### src/rtl/fetch_if.sv
// Fetch-stage bundle: redirect/stall controls, instruction-memory port and IF/ID outputs.
// The fetch stage takes the slave modport. The driving environment takes the master modport.
interface fetch_if;
    logic        stall;
    logic        branch_taken;
    logic [31:0] branch_target;
    logic        jump;
    logic [25:0] jump_index;
    logic [31:0] imem_addr;
    logic [31:0] imem_data;
    logic        imem_valid;
    logic [31:0] pc_out;
    logic [31:0] if_id_instruction;
    logic [31:0] if_id_pcplus4;
    logic        if_id_valid;
    logic [31:0] fetch_count;
    logic        fault;

    modport slave (
        input  stall, branch_taken, branch_target, jump, jump_index,
        input  imem_data, imem_valid,
        output imem_addr, pc_out, if_id_instruction, if_id_pcplus4,
        output if_id_valid, fetch_count, fault
    );

    modport master (
        output stall, branch_taken, branch_target, jump, jump_index,
        output imem_data, imem_valid,
        input  imem_addr, pc_out, if_id_instruction, if_id_pcplus4,
        input  if_id_valid, fetch_count, fault
    );
endinterface

### src/rtl/fetch_stage.sv
// MIPS instruction-fetch stage: owns the PC, issues fetches and fills the IF/ID register.
// Handles branch/jump redirects, decode stalls, memory wait states and misaligned-target faults.
//
// state | meaning
// RUN   | normal fetch, last fetch completed
// MISS  | memory returned wait, fetch of current PC outstanding
// FAULT | misaligned branch target seen, frozen until reset
module fetch_stage #(
    parameter logic [31:0] RESET_PC = 32'h0000_0000
) (
    input logic clk,
    input logic rst,
    fetch_if.slave fif
);
    typedef enum logic [1:0] {RUN, MISS, FAULT} state_t;

    // The low PC bits are forced to zero so a misaligned RESET_PC cannot leak through.
    localparam logic [31:0] RESET_PC_ALIGNED = {RESET_PC[31:2], 2'b00};

    state_t      state, state_n;
    logic [31:0] pc, pc_n;
    logic [31:0] instr, instr_n;
    logic [31:0] pc4, pc4_n;
    logic        valid, valid_n;
    logic [31:0] count, count_n;
    logic [31:0] pc_inc;

    assign pc_inc = pc + 32'd4;

    always_ff @(posedge clk or posedge rst) begin
        if (rst) begin
            state <= RUN;
            pc    <= RESET_PC_ALIGNED;
            instr <= '0;
            pc4   <= '0;
            valid <= 1'b0;
            count <= '0;
        end else begin
            state <= state_n;
            pc    <= pc_n;
            instr <= instr_n;
            pc4   <= pc4_n;
            valid <= valid_n;
            count <= count_n;
        end
    end

    always_comb begin
        state_n = state;
        pc_n    = pc;
        instr_n = instr;
        pc4_n   = pc4;
        valid_n = valid;
        count_n = count;

        if (state == FAULT) begin
            instr_n = '0;
            valid_n = 1'b0;
        end else if (fif.branch_taken) begin
            // A taken branch flushes IF/ID even when the target turns out to be misaligned.
            instr_n = '0;
            valid_n = 1'b0;
            if (fif.branch_target[1:0] != 2'b00) begin
                state_n = FAULT;
            end else begin
                pc_n    = fif.branch_target;
                state_n = RUN;
            end
        end else if (fif.jump) begin
            pc_n    = {pc4[31:28], fif.jump_index, 2'b00};
            instr_n = '0;
            valid_n = 1'b0;
            state_n = RUN;
        end else if (fif.stall) begin
            state_n = state;
        end else if (!fif.imem_valid) begin
            instr_n = '0;
            valid_n = 1'b0;
            state_n = MISS;
        end else begin
            pc_n    = pc_inc;
            instr_n = fif.imem_data;
            pc4_n   = pc_inc;
            valid_n = 1'b1;
            count_n = count + 32'd1;
            state_n = RUN;
        end
    end

    assign fif.imem_addr         = pc;
    assign fif.pc_out            = pc;
    assign fif.if_id_instruction = instr;
    assign fif.if_id_pcplus4     = pc4;
    assign fif.if_id_valid       = valid;
    assign fif.fetch_count       = count;
    assign fif.fault             = (state == FAULT);
endmodule

### src/flat_wrapper.sv
// flat-port wrapper written by rule: the top's interface ports become plain ports
module fetch_stage_flat 
#(
    parameter logic [31:0] RESET_PC = 32'h0000_0000
)
  (clk, rst, fif_stall, fif_branch_taken, fif_branch_target, fif_jump, fif_jump_index, fif_imem_data, fif_imem_valid, fif_imem_addr, fif_pc_out, fif_if_id_instruction, fif_if_id_pcplus4, fif_if_id_valid, fif_fetch_count, fif_fault);
  fetch_if fif_i ();
  input logic clk;
  input logic rst;
  input wire logic [$bits(fif_i.stall)-1:0] fif_stall;
  input wire logic [$bits(fif_i.branch_taken)-1:0] fif_branch_taken;
  input wire logic [$bits(fif_i.branch_target)-1:0] fif_branch_target;
  input wire logic [$bits(fif_i.jump)-1:0] fif_jump;
  input wire logic [$bits(fif_i.jump_index)-1:0] fif_jump_index;
  input wire logic [$bits(fif_i.imem_data)-1:0] fif_imem_data;
  input wire logic [$bits(fif_i.imem_valid)-1:0] fif_imem_valid;
  output wire logic [$bits(fif_i.imem_addr)-1:0] fif_imem_addr;
  output wire logic [$bits(fif_i.pc_out)-1:0] fif_pc_out;
  output wire logic [$bits(fif_i.if_id_instruction)-1:0] fif_if_id_instruction;
  output wire logic [$bits(fif_i.if_id_pcplus4)-1:0] fif_if_id_pcplus4;
  output wire logic [$bits(fif_i.if_id_valid)-1:0] fif_if_id_valid;
  output wire logic [$bits(fif_i.fetch_count)-1:0] fif_fetch_count;
  output wire logic [$bits(fif_i.fault)-1:0] fif_fault;
  assign fif_i.stall = fif_stall;
  assign fif_i.branch_taken = fif_branch_taken;
  assign fif_i.branch_target = fif_branch_target;
  assign fif_i.jump = fif_jump;
  assign fif_i.jump_index = fif_jump_index;
  assign fif_i.imem_data = fif_imem_data;
  assign fif_i.imem_valid = fif_imem_valid;
  assign fif_imem_addr = fif_i.imem_addr;
  assign fif_pc_out = fif_i.pc_out;
  assign fif_if_id_instruction = fif_i.if_id_instruction;
  assign fif_if_id_pcplus4 = fif_i.if_id_pcplus4;
  assign fif_if_id_valid = fif_i.if_id_valid;
  assign fif_fetch_count = fif_i.fetch_count;
  assign fif_fault = fif_i.fault;
  fetch_stage #(.RESET_PC(RESET_PC)) u_core (.clk(clk), .rst(rst), .fif(fif_i));
endmodule
### config.mk
export PLATFORM = asap7
export DESIGN_NAME = fetch_stage_flat
export DESIGN_NICKNAME = d
export VERILOG_FILES = /design/src/rtl/fetch_if.sv /design/src/rtl/fetch_stage.sv /design/src/flat_wrapper.sv
export SDC_FILE = /design/constraint.sdc
export NUM_CORES = 1
export LEC_CHECK = 0
export ABC_AREA = 1
export BUFFER_PORTS_ARGS = -buffer_cell BUFx2_ASAP7_75t_R
export CAP_MARGIN = 20
export CORE_MARGIN = 2.5
export CORE_UTILIZATION = 40
export CORNER = BC
export DETAILED_ROUTE_END_ITERATION = 8
export PLACE_DENSITY = 0.66
export SLEW_MARGIN = 20
export SYNTH_ARGS = -nofsm -noshare
export SYNTH_HDL_FRONTEND = slang
export SYNTH_SLANG_ARGS = --single-unit
### constraint.sdc
# times in ps, capacitances in fF
create_clock -name clk -period 400 [get_ports clk]
set_input_delay 40 -clock clk [delete_from_list [all_inputs] [get_ports clk]]
set_output_delay 40 -clock clk [all_outputs]
set_load 2 [all_outputs]
After elaboration in Yosys (flattened, before gate mapping)
Cells that the tools add are included.

operators by class
  add/sub/neg operators = 2
  eq/ne operators = 4
  multiplexer cells = 20
  bitwise operators = 4
  reductions and logical operators = 5

operators with widths
  operator                 count
  $mux W32                 10
  $add A32 B1 Y32 const B  1
  $add A32 B3 Y32 const B  1
  $mux W2                  4
  $mux W1                  6
  $reduce_and A5 Y1        1
  $ne A4 B1 Y1 const B     1
  $not A1 Y1               4
  $reduce_and A4 Y1        1
  $ne A3 B1 Y1 const B     1
  $reduce_bool A3 Y1       1
  $eq A2 B2 Y1 const B     1
  $ne A2 B2 Y1 const B     1
  $reduce_and A2 Y1        1
  $reduce_bool A2 Y1       1

storage, ports and cells
  register bits after elaboration = 131
  bits of input ports = 96
  output and inout port bits = 162
  word-level logic and storage cells = 41

Longest topological paths before layout
Gate-level depths: netlist (run 1).

  depth in word-level cells = 5
  gate-level depth with buffers = 10

Least setup slack after synthesis (run 1)
OpenSTA, ideal clock, no wires.

  path kind = register to register
  from = reg u_core.pc[2] (netlist: u_core.fif.imem_addr[2])
  to = reg u_core.pc[29] (netlist: u_core.fif.imem_addr[29])
  library setup time = 15.2 ps
  arrival = 190.0 ps
  data required time = 384.8 ps
  slack = 194.9 ps
  stages on the path, launching flop included = 10
  path buffers = 0
  clock period less this slack = 205.1 ps
  cell sequence = DFFASRHQNx1 -> NOR2x1 -> NAND2x2 -> NOR2x2 -> NAND2x1 -> INVx2 -> AND2x2 -> OAI21x1 -> NAND2x1 -> AOI21x1

on the way
  longest elaborated chain between the ends = 5

RTL lines
  element                 line               text
  from (decl)             fetch_stage.sv:21  logic [31:0] pc, pc_n;
  from (signal assigned)  fetch_stage.sv:40  pc <= pc_n;
  $add A32 B3 Y32         fetch_stage.sv:28  assign pc_inc = pc + 32'd4;
  $mux W32                fetch_stage.sv:76  end else if (!fif.imem_valid) begin
  $mux W32                fetch_stage.sv:74  end else if (fif.stall) begin
  $mux W32                fetch_stage.sv:69  end else if (fif.jump) begin
  $mux W32                fetch_stage.sv:59  end else if (fif.branch_taken) begin

No other way between the ends. The select of a mux whose other input is x is not followed.
A chain may end at the register's enable or synchronous reset.

Worst setup path after layout (run 1)
  from = reg u_core.state[1]
  to = reg u_core.pc[21] (netlist: u_core.fif.imem_addr[21])

on the way
  longest elaborated chain between the ends = 3

RTL lines
  element                             line               text
  from (decl)                         fetch_stage.sv:20  state_t state, state_n;
  from (signal assigned)              fetch_stage.sv:39  state <= state_n;
  $eq A2 B2 Y1                        fetch_stage.sv:56  if (state == FAULT) begin
  $not A1 Y1 (no source line)         -
  $reduce_and A4 Y1 (no source line)  -

No other way between the ends.

==> summary.txt, run 1 <==
Clocking
  – Num CTS Buffers: 17
  – Clock Pin Slew Worst Setup and Hold Paths: 13 ps
  – Max Root-Sink Buffers: 2
  – Clock latency on the worst-skew pair: 64 ps
  – Root Buffer: BUFx4
  – CTS tree: built
  – CTS sink cnt: 131
  – Post-CTS Setup Bufs: 0
  – Cts-stage hold buffer count: 61
  – Cts repair resizes: 0
  – CTS H-tree depth: 4

Worst setup path
  – Crit end category: flop
  – Reg-to-Reg Start: u_core.state[1]
  – Critical path arrival: 343 ps
  – Critical Path RT: 448 ps
  – WS Path Type: flop to flop
  – Largest fanout on the critical path: 37
  – Critical Path Source Type: flop
  – CP Launch Point: u_core.state[1]

Global routing
  – Congestion Overflow GR: 0
  – First-pass GRT wire length: 5.26 mm
  – Vias in the first global route: 9124
  – M3 Use GR: 16.9%
  – M2 usage: 15.8%
  – Largest net degree at the start of global routing: 72
  – Gr busiest metal: M3
  – Grt M4 use: 5.17%
  – GRT Overall Usage: 8.41%

Timing
  – Fin crit share: 73.7%
  – RSZ-0062 raised after global routing: false
  – Post-route setup slack: 105 ps
  – Fmax: 3.39 GHz
  – Final setup fails: 0
  – Worst-Margin Slew: 108 ps
  – Min Tclk post-route: 295 ps
  – Worst slew margin: 66.2%
  – Slew Limit Fails: 0
  – Setup TNS: 0 ps
  – Fin. Hold Viols: 0
  – Fin Clk Skew: 5.34 ps

Pwr
  – Reg power frac: 30.9%
  – Switch share: 34.0%
  – Switching power: 0.000371 W
  – Worst ir drop on vdd: 0.00323 V
  – Power Dens Cells: 7070 nW/um^2
  – Comb power frac: 22.2%
  – Cell Int Power: 0.000721 W
  – Total design power: 0.00109 W
  – Clock share of power: 46.9%
  – Leakage power: 82.1 nW

Die
  – Die height: 22.4 um
  – I/O pins: 258
  – Starting density of the core: 41.0%
  – Number of placement rows: 63
  – Core box area: 294 um^2
  – Die width: 22.4 um
  – Die area: 500 um^2

Run
  – Number of max-cap violations: 0

Logic synthesis
  – Mapped Cells: 918
  – Seq cells post-synth: 131
  – Netlist cell types: 32
  – Synth async-reset ratio: 100%
  – Mapped Area: 120 um^2
  – Part of the Yosys area used for sequential elements: 41.2%
  – Post-Syn Area per Cell: 0.131 um^2
  – Top FF cell, synth: DFFASRHQNx1
  – Synthesis Warnings: 1

Placement
  – Placed Area: 144 um^2
  – Final GP Congestion: 0.558
  – HPWL Detailed: 2.76 mm
  – Post-Place Cells: 1369
  – Port-buffer cells: 257
  – Worst slack, placed: 121 ps

Run status
  – Outcome: completed

Route
  – Routed Antenna Nets: 0
  – Total wire length: 3.52 mm
  – Detailed router's first-iteration violation count: 203
  – Drt wl/cell: 2.39 um
  – Drt via density: 6.53
  – Drt pass-1 iters: 4
  – Remaining DRCs: 0
  – Via count: 9630

Finish
  – Area grow syn2layout: 28.2%
  – Layout Nets: 1432
  – Fin cells: 1474
  – Post-route cell area: 155 um^2
  – Commonest non-fill, non-tap cell in the layout: BUFx2
  – Most frequent cells in the layout: BUFx2 (331), INVx1 (152), DFFASRHQNx1 (131), TIEHIx1 (131), NOR2x1 (124)
  – Layout cell share with drive strength beyond 1: 37.6%
  – ANT cells: 0

Hold path
  – Worst Hold Class: primary input to flop
  – HP Start: fif_branch_target[18]
## synthesized netlist by cell type (6+ instances only)
master,n,share of area [%]
INVx1,153,5.6
DFFASRHQNx1,131,41
NOR2x1,124,9.0
NAND2x1,73,5.3
BUFx2,59,3.6
AO21x1,56,4.1
AOI21x1,56,5.4
OA21x2,41,3.5
AND2x2,40,2.9
OAI21x1,37,3.6
XOR2x2,37,4.9
AO32x1,33,3.2
AND3x1,14,1.0
NAND3x1,9,1.2
AND4x1,7,0.59
NOR3x1,7,0.93
BUFx3,6,0.44
## critical path, stage by stage, from the launching register on
cell and delay, ps:
DFFASRHQNx1 51, NOR2x2 16, INVx4 19, NAND2x1 27, NOR2x2 22, AND2x4 33
INVx3 49, AOI21x1 17, AOI21x1 10, BUFx2 14
## layout make-up
class	instances	area, um^2
Fill cell	1618	139
Inverter	158	7.09
Timing Repair Buffer	341	25.3
Clock inverter	10	1.09
Multi-Input combinational cell	556	57.9
Tap cell	126	3.67
Sequential cell	131	49.7
Tie cell	131	5.73
Clock buffer	21	4.02
## worst paths after layout
check | to | slack (ps) | cells after the start
max | u_core.fif.imem_addr[21] | 105 | 9
min | u_core.fif.imem_addr[18] | 3 | 3
max reg2reg | u_core.fif.imem_addr[21] | 105 | 9
min reg2reg | u_core.state[1] | 46 | 1
max in group asynchronous | u_core.fif.imem_addr[31] | 308 | 5
min in group asynchronous | u_core.fif.if_id_instruction[11] | 13 | 4
## cell families (layout without fill, tap and decap cells)
group	count (synthesis)	in the layout	share of synthesized area, %
other cells	1	131	0.0363
xor+xnor	38	38	5.07
simple gates	288	288	22.5
compound gates	230	230	20.6
flops	131	131	41.2
buf+inv	230	530	10.7
## power by group through the flow
stage               clock [W]  combinational, W  sequential, W
floorplan                   0          0.000166       0.000344
global placement            0          0.000224       0.000345
detailed placement          0          0.000224       0.000345
CTS                  0.000519          0.000240       0.000338
global route         0.000534          0.000256       0.000338
finish               0.000512          0.000242       0.000338
## state kept, by name, indices dropped and copies added (netlist names)
| register | flops |
|---|---|
| u_core.fif.fetch_count | 32 |
| u_core.fif.if_id_instruction | 32 |
| u_core.fif.if_id_pcplus4 | 32 |
| u_core.fif.if_id_valid | 1 |
| u_core.fif.imem_addr | 32 |
| u_core.state | 2 |
## stage by stage
step,utilization [%],hold slack [ps]
3_3_place_gp,48.9,44.8
3_5_place_dp,48.9,45.4
6_report,52.6,3.19
2_1_floorplan,-,43.3
5_1_grt,52.6,0.00675
4_1_cts,52.2,0.302
## layer usage
layer	wire [um]	up-vias
M1	-	3593
M2	1140	5220
M3	1680	635
M4	476	182
M5	221	0
M6	0	0
M7	0	-
Power figures use the tool's default switching activity.
==> run 2: changes to the inputs <==
--- a/config.mk
+++ b/config.mk
@@ -5,14 +5,14 @@
 export SDC_FILE = /design/constraint.sdc
 export NUM_CORES = 1
 export LEC_CHECK = 0
-export ABC_AREA = 1
+export ABC_AREA = 0
 export BUFFER_PORTS_ARGS = -buffer_cell BUFx2_ASAP7_75t_R
 export CAP_MARGIN = 20
 export CORE_MARGIN = 2.5
 export CORE_UTILIZATION = 40
 export CORNER = BC
 export DETAILED_ROUTE_END_ITERATION = 8
-export PLACE_DENSITY = 0.66
+export PLACE_DENSITY = 0.69
 export SLEW_MARGIN = 20
 export SYNTH_ARGS = -nofsm -noshare
 export SYNTH_HDL_FRONTEND = slang
==> constraint.sdc (replaced) <==
# times in ps, capacitances in fF
create_clock -name clk -period 270 [get_ports clk]
set_input_delay 27 -clock clk [delete_from_list [all_inputs] [get_ports clk]]
set_output_delay 27 -clock clk [all_outputs]
set_load 2 [all_outputs]
==> run 2 against run 1 <==
Against the previous run: combinational power increased to 3.0 times the previous value; critical path depth decreased by 1; sequential power increased by 110%; utilization increased by 4.0 points; cell count decreased by 7.1%; clock skew decreased by 0.21 ps; clock power increased by 49%; setup slack got worse by 95 ps; highest routed layer unchanged.
==> summary.txt, run 2 <==
Timing
  – Fin Clk Skew: 5.13 ps (was 5.34 ps)
  – Setup TNS: 0 ps (unchanged)
  – Hold_ws: 2.64 ps (was 3.19 ps)
  – Slew Limit Fails: 0 (unchanged)
  – Fin. Hold Viols: 0 (unchanged)
  – Min Tclk post-route: 259 ps (was 295 ps)
  – Fin crit share: 96.1% (was 73.7%)
  – Worst slew margin: 59.3% (was 66.2%)
  – Fmax: 3.86 GHz (was 3.39 GHz)
  – RSZ-0062 raised after global routing: false (unchanged)
  – Final setup fails: 0 (unchanged)
  – Worst-Margin Slew: 130 ps (was 108 ps)
  – Post-route setup slack: 10.6 ps (was 105 ps)

Logic synthesis
  – Mapped Cells: 744 (was 918)
  – Netlist cell types: 32 (unchanged)
  – Yosys top cell by area: DFFASRHQNx1 (unchanged)
  – Mapped Area: 105 um^2 (was 120 um^2)
  – Seq cells post-synth: 131 (unchanged)
  – Synth async-reset ratio: 100% (unchanged)
  – Synthesis Warnings: 1 (unchanged)
  – Part of the Yosys area used for sequential elements: 47.5% (was 41.2%)
  – Top FF cell, synth: DFFASRHQNx1 (unchanged)
  – Most frequent cells after synthesis: INVx1 (144), DFFASRHQNx1 (131), BUFx2 (68), AO21x1 (56), OR3x1 (48) (was INVx1 (153), DFFASRHQNx1 (131), NOR2x1 (124), NAND2x1 (73), BUFx2 (59))
  – Yosys top cell area share: 47.5% (was 41.2%)
  – Synth top area cells: DFFASRHQNx1 (47%), XNOR2x2 (6.7%), INVx1 (6.0%) (was DFFASRHQNx1 (41%), NOR2x1 (9.0%), INVx1 (5.6%))
  – Count leader, synth: INVx1 (unchanged)
  – Post-Syn Area per Cell: 0.141 um^2 (was 0.131 um^2)

Worst setup path
  – Critical Path RT: 319 ps (was 448 ps)
  – Critical path arrival: 308 ps (was 343 ps)
  – Largest fanout on the critical path: 8 (was 37)
  – WS Path Type: flop to flop (unchanged)
  – Crit end category: flop (unchanged)
  – Critical Path Source Type: flop (unchanged)

Global routing
  – Largest net degree at the start of global routing: 53 (was 72)
  – First-pass GRT wire length: 4.75 mm (was 5.26 mm)
  – Vias in the first global route: 8238 (was 9124)
  – GRT Overall Usage: 8.37% (was 8.41%)
  – Congestion Overflow GR: 0 (unchanged)

Pwr
  – Reg power frac: 32.0% (was 30.9%)
  – Clock share of power: 34.7% (was 46.9%)
  – Switching power: 0.000783 W (was 0.000371 W)
  – Power Dens Cells: 15100 nW/um^2 (was 7070 nW/um^2)
  – Cell Int Power: 0.00141 W (was 0.000721 W)
  – Leakage power: 77.6 nW (was 82.1 nW)
  – Switch share: 35.7% (was 34.0%)
  – Comb power frac: 33.3% (was 22.2%)
  – Worst ir drop on vdd: 0.00623 V (was 0.00323 V)

Die
  – Die width: 21.2 um (was 22.4 um)
  – Starting density of the core: 40.8% (was 41.0%)
  – I/O pins: 258 (unchanged)
  – Number of placement rows: 59 (was 63)
  – Die area: 448 um^2 (was 500 um^2)
  – Core box area: 256 um^2 (was 294 um^2)
  – Die height: 21.2 um (was 22.4 um)

Clocking
  – Num CTS Buffers: 17 (unchanged)
  – Clock latency on the worst-skew pair: 63 ps (was 64 ps)
  – CTS sink cnt: 131 (unchanged)
  – Root Buffer: BUFx4 (unchanged)
  – Max Root-Sink Buffers: 2 (unchanged)
  – Clock Pin Slew Worst Setup and Hold Paths: 13 ps (about the same)
  – CTS tree: built (unchanged)
  – CTS H-tree depth: 4 (unchanged)

Finish
  – Most frequent cells in the layout: BUFx2 (388), INVx1 (143), DFFASRHQNx1 (131), TIEHIx1 (131), AO21x1 (56) (was BUFx2 (331), INVx1 (152), DFFASRHQNx1 (131), TIEHIx1 (131), NOR2x1 (124))
  – Commonest non-fill, non-tap cell in the layout: BUFx2 (unchanged)
  – Layout cell share with drive strength beyond 1: 46.8% (was 37.6%)
  – ANT cells: 0 (unchanged)
  – Layout Nets: 1335 (was 1432)
  – Area grow syn2layout: 38.6% (was 28.2%)
  – Final core utilization: 56.5% (was 52.6%)

Run
  – Number of max-cap violations: 0 (unchanged)

Route
  – Drt via density: 6.44 (was 6.53)
  – Via count: 8823 (was 9630)
  – Detailed router's first-iteration violation count: 172 (was 203)
  – Drt pass-1 iters: 4 (unchanged)
  – Drt wl/cell: 2.34 um (was 2.39 um)
  – Total wire length: 3.20 mm (was 3.52 mm)
  – Remaining DRCs: 0 (unchanged)
  – Routed Antenna Nets: 0 (unchanged)

Placement
  – Worst slack, placed: 16.7 ps (was 121 ps)
  – HPWL Detailed: 2.40 mm (was 2.76 mm)
  – Final GP Congestion: 0.552 (was 0.558)
  – Port-buffer cells: 257 (unchanged)

Hold path
  – Worst Hold Class: primary input to flop (unchanged)

Run status
  – Outcome: completed (unchanged)
## run 2: cell types whose count changed after synthesis, moves of 17 or more
| cell | previous run | this run |
|---|---|---|
| NAND2x1 | 73 | 19 |
| OA211x2 | 1 | 18 |
| OAI21x1 | 37 | 15 |
| OR3x1 | 0 | 48 |
| NOR2x1 | 124 | 9 |
| XOR2x2 | 37 | 1 |
| XNOR2x2 | 0 | 44 |
| AO32x1 | 33 | 1 |
| AOI21x1 | 56 | 6 |
| AO22x1 | 0 | 33 |
| OR2x2 | 0 | 17 |
| OA21x2 | 41 | 17 |
## run 2: what timing repair did
action	in CTS	in global routing
setup buffers	0	3
gates resized for setup	0	0
endpoints found under the setup margin	0	4
endpoints found under the hold margin	98	5
hold buffers	126	5
## run 2: power by group through the flow
stage / Combinational, W / Sequential [W] / Clock, W
finish: 0.000732 / 0.000702 / 0.000761
global placement: 0.000681 / 0.000714 / 0
floorplan: 0.000480 / 0.000712 / 0
CTS: 0.000726 / 0.000703 / 0.000772
global route: 0.000772 / 0.000707 / 0.000797
detailed placement: 0.000683 / 0.000714 / 0
## run 2: logic make-up (layout without fill, tap and decap cells)
group	after synthesis	in the layout	share of synthesized area (%)
other cells	1	131	0.0418
xor+xnor	47	47	7.23
simple gates	183	183	15.9
flops	131	131	47.5
compound gates	167	167	18.3
buf+inv	215	592	11.0
## run 2: final cells by class
type / count / area [um^2]
Inverter: 145 / 6.39
Multi-Input combinational cell: 397 / 43.4
Tap cell: 118 / 3.44
Clock buffer: 19 / 3.78
Tie cell: 131 / 5.73
Timing Repair Buffer: 416 / 31.0
Fill cell: 1349 / 111
Clock inverter: 12 / 1.56
Sequential cell: 131 / 49.7
## run 2: worst max-delay path, stage by stage, from the launching register on
cell	delay, ps
DFFASRHQNx1	47
OR5x1	38
OR5x1	40
BUFx3	25
OR3x1	26
XNOR2x2	23
AOI211x1	15
AOI211x1	14
BUFx2	16
## run 2: per-layer routing
metal	vias up	wire length, um	GRT usage, %
M1	3266	-	-
M2	4754	1030	15.8
M3	591	1430	15.6
M4	212	386	4.57
M5	0	342	5.51
M6	0	0	0
M7	-	0	0
## run 2: metrics by stage
| stage | cell area (um^2) | power [W] | instances |
|---|---|---|---|
| finish | 145 | 0.00219 | 1369 |
| global route | 145 | 0.00228 | 1369 |
| CTS | 144 | 0.00220 | 1361 |
| detailed placement | 130 | 0.00140 | 1204 |
| global placement | 130 | 0.00139 | 1204 |
| floorplan | 110 | 0.00119 | 874 |
## run 2: worst paths after layout
kind                                             start                               end  slack (ps)  cells after the start
max                            u_core.fif.imem_addr[5]          u_core.fif.imem_addr[14]          11                      8
min                              fif_branch_target[15]          u_core.fif.imem_addr[15]           3                      3
max reg2reg                    u_core.fif.imem_addr[5]          u_core.fif.imem_addr[14]          11                      8
min reg2reg                u_core.fif.if_id_pcplus4[6]       u_core.fif.if_id_pcplus4[6]          39                      1
max in group asynchronous                          rst      u_core.fif.if_id_pcplus4[11]         171                      5
min in group asynchronous                          rst  u_core.fif.if_id_instruction[17]          13                      4
==> run 3: changes to the inputs <==
--- a/config.mk
+++ b/config.mk
@@ -8,7 +8,7 @@
 export ABC_AREA = 0
 export BUFFER_PORTS_ARGS = -buffer_cell BUFx2_ASAP7_75t_R
 export CAP_MARGIN = 20
-export CORE_MARGIN = 2.5
+export CORE_MARGIN = 0.5
 export CORE_UTILIZATION = 40
 export CORNER = BC
 export DETAILED_ROUTE_END_ITERATION = 8
==> run 3 against run 2 <==
Against the previous run: cell count is 0.88% lower; setup slack worse by 0.36 ps; sequential cell count stayed put; utilization is 0.30 points higher; non-clock buffer count is 13 lower; clock power is 5.7% higher; hold slack worse by 2.5 ps; final area is 0.53% higher; sequential share of layout area is 0.18 points lower; sequential power hardly changed; die area is 34% lower.
==> summary.txt, run 3 (synthesized netlist as in run 2, its figures left out) <==
Finish
  – Layout Nets: 1322 (was 1335)
  – Layout cell share with drive strength beyond 1: 46.3% (was 46.8%)
  – Area grow syn2layout: 39.3% (was 38.6%)
  – Post-route cell area: 146 um^2 (was 145 um^2)
  – Most frequent cells in the layout: BUFx2 (378), INVx1 (143), DFFASRHQNx1 (131), TIEHIx1 (131), AO21x1 (56) (was BUFx2 (388), INVx1 (143), DFFASRHQNx1 (131), TIEHIx1 (131), AO21x1 (56))
  – ANT cells: 0 (unchanged)
  – Filler cells: 1346 (was 1349)
  – Commonest non-fill, non-tap cell in the layout: BUFx2 (unchanged)

Route
  – Drt pass-1 iters: 3 (was 4)
  – Remaining DRCs: 0 (unchanged)
  – Total wire length: 2.64 mm (was 3.20 mm)
  – Drt wl/cell: 1.95 um (was 2.34 um)
  – Via count: 8845 (was 8823)
  – Routed Antenna Nets: 0 (unchanged)
  – Drt via density: 6.52 (was 6.44)
  – Detailed router's first-iteration violation count: 141 (was 172)

Global routing
  – Congestion Overflow GR: 0 (unchanged)
  – Vias in the first global route: 8606 (was 8238)
  – First-pass GRT wire length: 4.16 mm (was 4.75 mm)
  – Largest net degree at the start of global routing: 43 (was 53)
  – GRT Overall Usage: 10.8% (was 8.37%)

Run
  – Number of max-cap violations: 0 (unchanged)

Worst setup path
  – Critical Path Source Type: flop (unchanged)
  – WS Path Type: flop to flop (unchanged)
  – Critical path arrival: 307 ps (was 308 ps)
  – Reg-to-Reg Start: u_core.fif.imem_addr[6] (was u_core.fif.imem_addr[5])
  – CP Launch Point: u_core.fif.imem_addr[6] (was u_core.fif.imem_addr[5])
  – Crit end category: flop (unchanged)
  – Critical Path RT: 317 ps (was 319 ps)
  – Largest fanout on the critical path: 16 (was 8)

Timing
  – Worst slew margin: 62.4% (was 59.3%)
  – Final setup fails: 0 (unchanged)
  – Fin crit share: 96.2% (was 96.1%)
  – Slew Limit Fails: 0 (unchanged)
  – Fin Clk Skew: 5.49 ps (was 5.13 ps)
  – Worst-Margin Slew: 120 ps (was 130 ps)
  – Hold_ws: 0.164 ps (was 2.64 ps)
  – Min Tclk post-route: 260 ps (was 259 ps)
  – Fmax: 3.85 GHz (was 3.86 GHz)
  – Fin. Hold Viols: 0 (unchanged)

Placement
  – Port-buffer cells: 257 (unchanged)
  – Placed Area: 130 um^2 (about the same)
  – HPWL Detailed: 1.89 mm (was 2.40 mm)
  – Final GP Congestion: 0.572 (was 0.552)

Die
  – I/O pins: 258 (unchanged)
  – Number of placement rows: 59 (unchanged)
  – Die area: 295 um^2 (was 448 um^2)
  – Starting density of the core: 40.8% (unchanged)
  – Core box area: 256 um^2 (unchanged)
  – Die width: 17.2 um (was 21.2 um)
  – Die height: 17.2 um (was 21.2 um)

Clocking
  – Root Buffer: BUFx4 (unchanged)
  – Max Root-Sink Buffers: 2 (unchanged)
  – Num CTS Buffers: 17 (unchanged)
  – CTS sink cnt: 131 (unchanged)
  – Clock latency on the worst-skew pair: 64 ps (was 63 ps)
  – CTS tree: built (unchanged)
  – Clock Pin Slew Worst Setup and Hold Paths: 13 ps (about the same)
  – CTS H-tree depth: 4 (unchanged)

Pwr
  – Worst ir drop on vdd: 0.00635 V (was 0.00623 V)
  – Power Dens Cells: 15300 nW/um^2 (was 15100 nW/um^2)
  – Leakage power: 77.0 nW (was 77.6 nW)

Hold path
  – Worst Hold Class: primary input to async pin (was primary input to flop)

Run status
  – Outcome: completed (unchanged)
run 3: path summary, 6_finish.rpt:
path	depth (start not counted)	end	slack (ps)
min	4	u_core.fif.if_id_instruction[20]	0.2
max reg2reg	8	u_core.fif.imem_addr[25]	10
max in group asynchronous	5	u_core.fif.imem_addr[10]	180
min reg2reg	1	u_core.fif.if_id_pcplus4[6]	39
min in group clk	4	u_core.fif.imem_addr[1]	2
max	8	u_core.fif.imem_addr[25]	10
run 3: final cells by class:
class | count | area (um^2) | area share [%]
Clock buffer | 18 | 3.60 | 2.47
Multi-Input combinational cell | 397 | 43.4 | 29.8
Inverter | 145 | 6.39 | 4.38
Timing Repair Buffer | 403 | 30.2 | 20.7
Tie cell | 131 | 5.73 | 3.93
Sequential cell | 131 | 49.7 | 34.1
Clock inverter | 14 | 3.31 | 2.27
Tap cell | 118 | 3.44 | 2.36
run 3: metal layers:
metal	up-vias	GRT usage, %	routed length, um
M1	3241	-	-
M2	4753	23.5	908
M3	658	22.2	1340
M4	193	3.11	253
M5	0	3.99	136
M6	0	0	0
M7	-	0	0
run 3: critical path: stages (launching register included):
cell	delay (ps)
DFFASRHQNx1	43
OR5x1	37
OR5x2	43
BUFx6f	22
OR4x1	30
XNOR2x2	23
AOI211x1	15
AOI211x1	13
BUFx2	15
run 3: where the power goes:
part | internal (W) | switching (W)
Sequential | 0.000620 | 0.0000803
Clock | 0.000422 | 0.000382
Combinational | 0.000370 | 0.000352
Total | 0.00141 | 0.000815
run 3: timing repair:
action                                  in CTS  in global routing
endpoints found under the hold margin       94                 13
endpoints found under the setup margin       0                  5
hold buffers                               108                 13
setup buffers                                0                  1
resized for setup                            0                  1
run 3: metrics by stage:
step	setup WS, ps	setup TNS [ps]	total power (W)	instances	utilization [%]
after floorplan	17.8	0	0.00119	874	-
after global placement	21.7	0	0.00138	1203	50.7
after detailed placement	19.3	0	0.00138	1203	50.7
after CTS	1.26	0	0.00223	1343	56.4
after global routing	-0.120	-0.120	0.00229	1357	56.8
final	10.2	0	0.00223	1357	56.8
